$ cat config.mk
export PLATFORM = asap7
export DESIGN_NAME = addsub_op_sequencer
export DESIGN_NICKNAME = d
export VERILOG_FILES = /design/src/rtl/addsub_op_sequencer.sv
export SDC_FILE = /design/constraint.sdc
export NUM_CORES = 1
export LEC_CHECK = 0
export ABC_AREA = 1
export BUFFER_PORTS_ARGS = -buffer_cell BUFx4_ASAP7_75t_R
export CAP_MARGIN = 20
export CORE_MARGIN = 1
export CORE_UTILIZATION = 58
export CORNER = WC
export CTS_BUF_LIST = BUFx4_ASAP7_75t_R BUFx8_ASAP7_75t_R
export DETAILED_ROUTE_END_ITERATION = 8
export PLACE_DENSITY_LB_ADDON = 0.08
export RECOVER_POWER = 50
export SYNTH_ARGS = -nofsm -noshare
export SYNTH_HDL_FRONTEND = slang
export SYNTH_SLANG_ARGS = --single-unit
$ cat constraint.sdc
# times in ps, capacitances in fF
create_clock -name clk -period 1137 [get_ports clk]
set_input_delay 227.4 -clock clk [delete_from_list [all_inputs] [get_ports clk]]
set_output_delay 227.4 -clock clk [all_outputs]
set_load 0.5 [all_outputs]
$ cat src/rtl/addsub_op_sequencer.sv
// Handshaked issue/settle/capture sequencer around an external CLA adder-subtractor, with a chaining accumulator.
// Define ADDSUB_SATURATE_EN to saturate captured results on signed overflow; the default build wraps.
module addsub_op_sequencer #(
  parameter int unsigned WIDTH         = 16,
  parameter int unsigned SETTLE_CYCLES = 1
) (
  input  logic             clk,
  input  logic             rst,
  input  logic             in_valid,
  output logic             in_ready,
  input  logic [WIDTH-1:0] in_a,
  input  logic [WIDTH-1:0] in_b,
  input  logic             in_sub,
  input  logic             in_acc,
  input  logic             acc_clr,
  output logic [WIDTH-1:0] add_a,
  output logic [WIDTH-1:0] add_b,
  output logic             add_sub,
  input  logic [WIDTH-1:0] add_c,
  input  logic             add_ovf,
  output logic             out_valid,
  input  logic             out_ready,
  output logic [WIDTH-1:0] out_c,
  output logic             out_ovf,
  output logic [WIDTH-1:0] acc_q,
  output logic             busy
);

  localparam int unsigned CNT_W = 4;

  localparam logic [1:0] S_IDLE   = 2'd0;
  localparam logic [1:0] S_SETTLE = 2'd1;
  localparam logic [1:0] S_OUT    = 2'd2;

  logic [1:0]       r_state;
  logic [1:0]       w_next_state;
  logic [CNT_W-1:0] r_cnt;
  logic             w_accept;
  logic             w_capture;
  logic             w_release;
  logic             w_clr;
  logic [WIDTH-1:0] w_result;
  logic [WIDTH-1:0] r_add_a;
  logic [WIDTH-1:0] r_add_b;
  logic             r_add_sub;
  logic             r_out_valid;
  logic [WIDTH-1:0] r_out_c;
  logic             r_out_ovf;
  logic [WIDTH-1:0] r_acc_q;

  // State register
  always_ff @(posedge clk) begin
    if (rst) r_state <= S_IDLE;
    else     r_state <= w_next_state;
  end

  // Next-state and handshake decode
  always_comb begin
    w_next_state = r_state;
    w_accept     = 1'b0;
    w_capture    = 1'b0;
    w_release    = 1'b0;
    w_clr        = 1'b0;
    in_ready     = 1'b0;
    case (r_state)
      S_IDLE: begin
        in_ready = !acc_clr;
        w_clr    = acc_clr;
        w_accept = in_valid && !acc_clr;
        if (w_accept) w_next_state = S_SETTLE;
      end
      S_SETTLE: begin
        w_capture = (r_cnt == CNT_W'(1));
        if (w_capture) w_next_state = S_OUT;
      end
      S_OUT: begin
        w_release = out_ready;
        if (w_release) w_next_state = S_IDLE;
      end
      default: w_next_state = S_IDLE;
    endcase
  end

`ifdef ADDSUB_SATURATE_EN
  logic [WIDTH-1:0] w_sat_val;
  // Clamp toward the sign of operand A, which is the sign the true result shares on overflow
  assign w_sat_val = r_add_a[WIDTH-1] ? {1'b1, {(WIDTH-1){1'b0}}} : {1'b0, {(WIDTH-1){1'b1}}};
  assign w_result  = add_ovf ? w_sat_val : add_c;
`else
  assign w_result = add_c;
`endif

  // Operand issue, settle counter, result capture and accumulator
  always_ff @(posedge clk) begin
    if (rst) begin
      r_cnt       <= '0;
      r_add_a     <= '0;
      r_add_b     <= '0;
      r_add_sub   <= 1'b0;
      r_out_valid <= 1'b0;
      r_out_c     <= '0;
      r_out_ovf   <= 1'b0;
      r_acc_q     <= '0;
    end else begin
      if (w_clr) r_acc_q <= '0;
      if (w_accept) begin
        r_add_a   <= in_acc ? r_acc_q : in_a;
        r_add_b   <= in_b;
        r_add_sub <= in_sub;
        r_cnt     <= CNT_W'(SETTLE_CYCLES);
      end
      if (r_state == S_SETTLE) r_cnt <= r_cnt - CNT_W'(1);
      if (w_capture) begin
        r_out_c     <= w_result;
        r_out_ovf   <= add_ovf;
        r_acc_q     <= w_result;
        r_out_valid <= 1'b1;
      end
      if (w_release) r_out_valid <= 1'b0;
    end
  end

  assign add_a     = r_add_a;
  assign add_b     = r_add_b;
  assign add_sub   = r_add_sub;
  assign out_valid = r_out_valid;
  assign out_c     = r_out_c;
  assign out_ovf   = r_out_ovf;
  assign acc_q     = r_acc_q;
  assign busy      = (r_state != S_IDLE);

endmodule

==> results by group <==
Drt
  – WL M3: approximately 420 µm
  – Detailed Routing Iterations Pass 1: 4
  – # DRC: 0
  – Final wirelength: between 900 and 1000 µm
  – Wire length on M2: approximately 380 µm
  – Avg WL per Cell: approximately 1.7 µm
  – Total number of vias: approximately 3500
  – Antenna viol nets, final: 0
  – Iteration-0 DRC Markers: between 90 and 100
  – DR vias/cell: 6.07
  – M4 Wirelength: approximately 120 µm

Timing
  – Setup TNS: 0 ps
  – Setup Skew: 5.99 ps
  – Maximum clock rate: between 1 and 1.5 GHz
  – RSZ-0062 raised after global routing: no
  – Final Hold Vio Count: 0
  – Final setup vio count: 0
  – Worst Tran Pin Value: around 560 ps
  – Setup slack after layout: 353 ps
  – Relative slew margins: -0.737
  – Tmin final: between 700 and 800 ps
  – Period utilisation layout: 0.689
  – Max Slew Vio Count: 39
  – Hold Slack: 78.3 ps

Power and ir drop
  – Largest vdd supply drop: ~0.00085 V
  – Psw: about 36 µW
  – Switch share: 0.285
  – Power Density: roughly 1900 nW/µm²
  – Clock power share: 0.265
  – Internal: between 80 and 90 µW
  – Leakage: 0.892 µW
  – Sequential share of power: 0.527
  – Comb pwr share: 0.207

Worst setup path
  – Worst setup SP type: primary input
  – Critical path class: in2reg
  – Setup slack, reg-to-reg: a little over 400 ps
  – Worst reg2reg path depth: 6
  – CP bufs+invs: 4
  – Reg-to-reg startpoint: r_state[0]$_SDFFE_PP0P_
  – Critical Path Slowest Stage Cell: INVx1
  – CP delay by family, top: buffers and inverters
  – CP Capture Type: flip-flop
  – CP Max Fanout: 38
  – Worst-path cell chain: BUFx4 > INVx1 > NAND2x1 > NOR2x1 > INVx1 > BUFx2 > AOI211x1 > NOR2x1
  – End of the worst register-to-register path: add_a[8]$_SDFFE_PP0P_
  – Data arrival, critical path: 850 ps
  – CP Data Required Time: 1203 ps
  – Slowest stage delay, CP: between 200 and 250 ps

CTS
  – Clock-pin slew on the worst setup and hold paths: 37 ps
  – H-Tree Level Count: 3
  – Clock root buffer: BUFx4
  – CTS Buf Count: 9
  – Clock latency on the worst-skew pair: ~90 ps
  – Hold_buf cts: 0
  – Post-CTS Setup Bufs: 0
  – CTS max path bufs: 2
  – Clock sinks: between 70 and 80
  – Post_cts resized: 0
  – CTS tree: built

Finish
  – Final core occ: 0.763
  – Area growth, synth to finish: 28.7%
  – N_diodes: 0
  – Layout fillers: ~450
  – Leading cell type in the layout, fill and taps excluded: BUFx4
  – Share of cells above drive strength 1: 0.297
  – Most frequent cells in the layout: BUFx4, INVx1, DFFHQNx1
  – # nets final: 561
  – Fin cells: ~580

GRT
  – Gr usage total: 0.100
  – Largest net degree at the start of global routing: 39
  – Remaining global-route overflow: 0
  – Vias in the first global route: 3500
  – Global-route wire length before repair: 1630 µm

Floorplan
  – Die Ht: 11.3 µm
  – Die X: 11.3 µm
  – # IOs: approximately 130
  – Die area: about 130 µm²
  – Starting Density: 0.593
  – Core area: between 80 and 90 µm²
  – # rows: 34

Yosys
  – Syn nets: 445
  – Largest family of logic cells by synthesized area: compound AO/OA/AOI/OAI gates
  – Adder-cell area share of the yosys netlist: 0
  – Netlist Area Pre-Place: 50.5 µm²
  – Sequential-to-total area share from yosys stat: 0.421
  – Most used flip-flop cell after synthesis: DFFHQNx1
  – Post-synth cell types: 18
  – Gate Count Post-Synth: around 390
  – Synth async-reset ratio: 0
  – Ys Warns: 1
  – Compound-Gate Fraction of Synth Area: 0.266
  – Seq cells post-synth: 73
  – Mean Syn Cell Area: roughly 0.13 µm²
  – Simple-Gate Fraction of Synth Area: 0.212
  – Xor and xnor fraction of the mapped netlist area: 0

Place
  – Placed cells: 562
  – Placer congestion estimate: ~0.53
  – Place WS: ~460 ps
  – Number of port buffers: 124
  – Dpl hpwl: just under 800 µm

Worst hold path
  – Worst hold start: add_b[10]$_SDFFE_PP0P_
  – Hold EP: add_b[10]$_SDFFE_PP0P_
  – Hold path depth: 1
  – Hold Path Class: reg2reg

Run status
  – Violated checks: max-slew violations
  – Status: finished with violations

Run
  – Max_cap viols: 0
## state kept, by name, indices dropped and copies added (netlist names)
name	cells
out_valid	1
out_ovf	1
r_cnt	4
acc_q	16
out_c	16
add_b	16
add_a	16
r_state	2
add_sub	1
## cells by family (layout without fill, tap and decap cells)
| family | after synthesis | after routing |
|---|---|---|
| flops | 73 | 73 |
| simple gates | 106 | 106 |
| buf+inv | 99 | 219 |
| compound gates | 111 | 111 |
## layer usage
layer | GRT usage | vias up | part of all wire
M4 | 0.0411 | 71 | 0.12
M2 | 0.239 | 1770 | 0.38
M7 | 0 | - | 0
M3 | 0.172 | 208 | 0.43
M6 | 0 | 0 | 0
M1 | - | 1452 | -
M5 | 0.0450 | 2 | 0.065
## cell type report
cell class	instances	area [µm²]	area share
Clock buffer	9	0.919	0.0141
Clock inverter	6	0.423	0.00650
Inverter	76	3.37	0.0518
Multi-Input combinational cell	217	24.1	0.371
Sequential cell	73	21.3	0.327
Tap cell	68	1.98	0.0305
Timing Repair Buffer	128	12.9	0.199
## per-stage QoR
stage               instance area, µm²  power [µW]
detailed placement                63.7        94.7
floorplan                         50.5        84.4
global route                      65.0         130
CTS                               65.1         126
global placement                  63.7        94.4
finish                            65.0         126
## power by group through the flow
stage	clock network, µW	logic [µW]	registers, µW
6_report	33.3	26.1	66.3
5_1_grt	35.6	27.6	66.5
4_1_cts	33.6	26.1	66.3
3_5_place_dp	0	26.0	68.7
3_3_place_gp	0	25.8	68.6
2_1_floorplan	0	16.0	68.4
## how the worst max path moves through the flow
stage / start / cells after the start / slack, ps / endpoint
global placement: acc_clr / 8 / 470 / add_a[8]$_SDFFE_PP0P_
CTS: acc_clr / 8 / 552 / add_a[15]$_SDFFE_PP0P_
finish: acc_clr / 8 / 353 / add_a[8]$_SDFFE_PP0P_
floorplan: rst / 4 / 667 / add_b[0]$_SDFFE_PP0P_
detailed placement: acc_clr / 8 / 457 / add_a[15]$_SDFFE_PP0P_
global route: acc_clr / 8 / 331 / add_a[15]$_SDFFE_PP0P_
## synth_stat cells (3+ instances only)
| master | n | area (µm²) |
|---|---|---|
| AND3x1 | 3 | 0.262 |
| AO21x1 | 19 | 1.66 |
| AOI211x1 | 18 | 3.15 |
| AOI21x1 | 54 | 6.30 |
| BUFx2 | 21 | 1.53 |
| DFFHQNx1 | 73 | 21.3 |
| INVx1 | 75 | 3.28 |
| NAND2x1 | 38 | 3.32 |
| NAND3x1 | 17 | 2.73 |
| NOR2x1 | 42 | 3.67 |
| OAI21x1 | 20 | 2.33 |
Note: power is estimated with default switching activity, not from simulation.
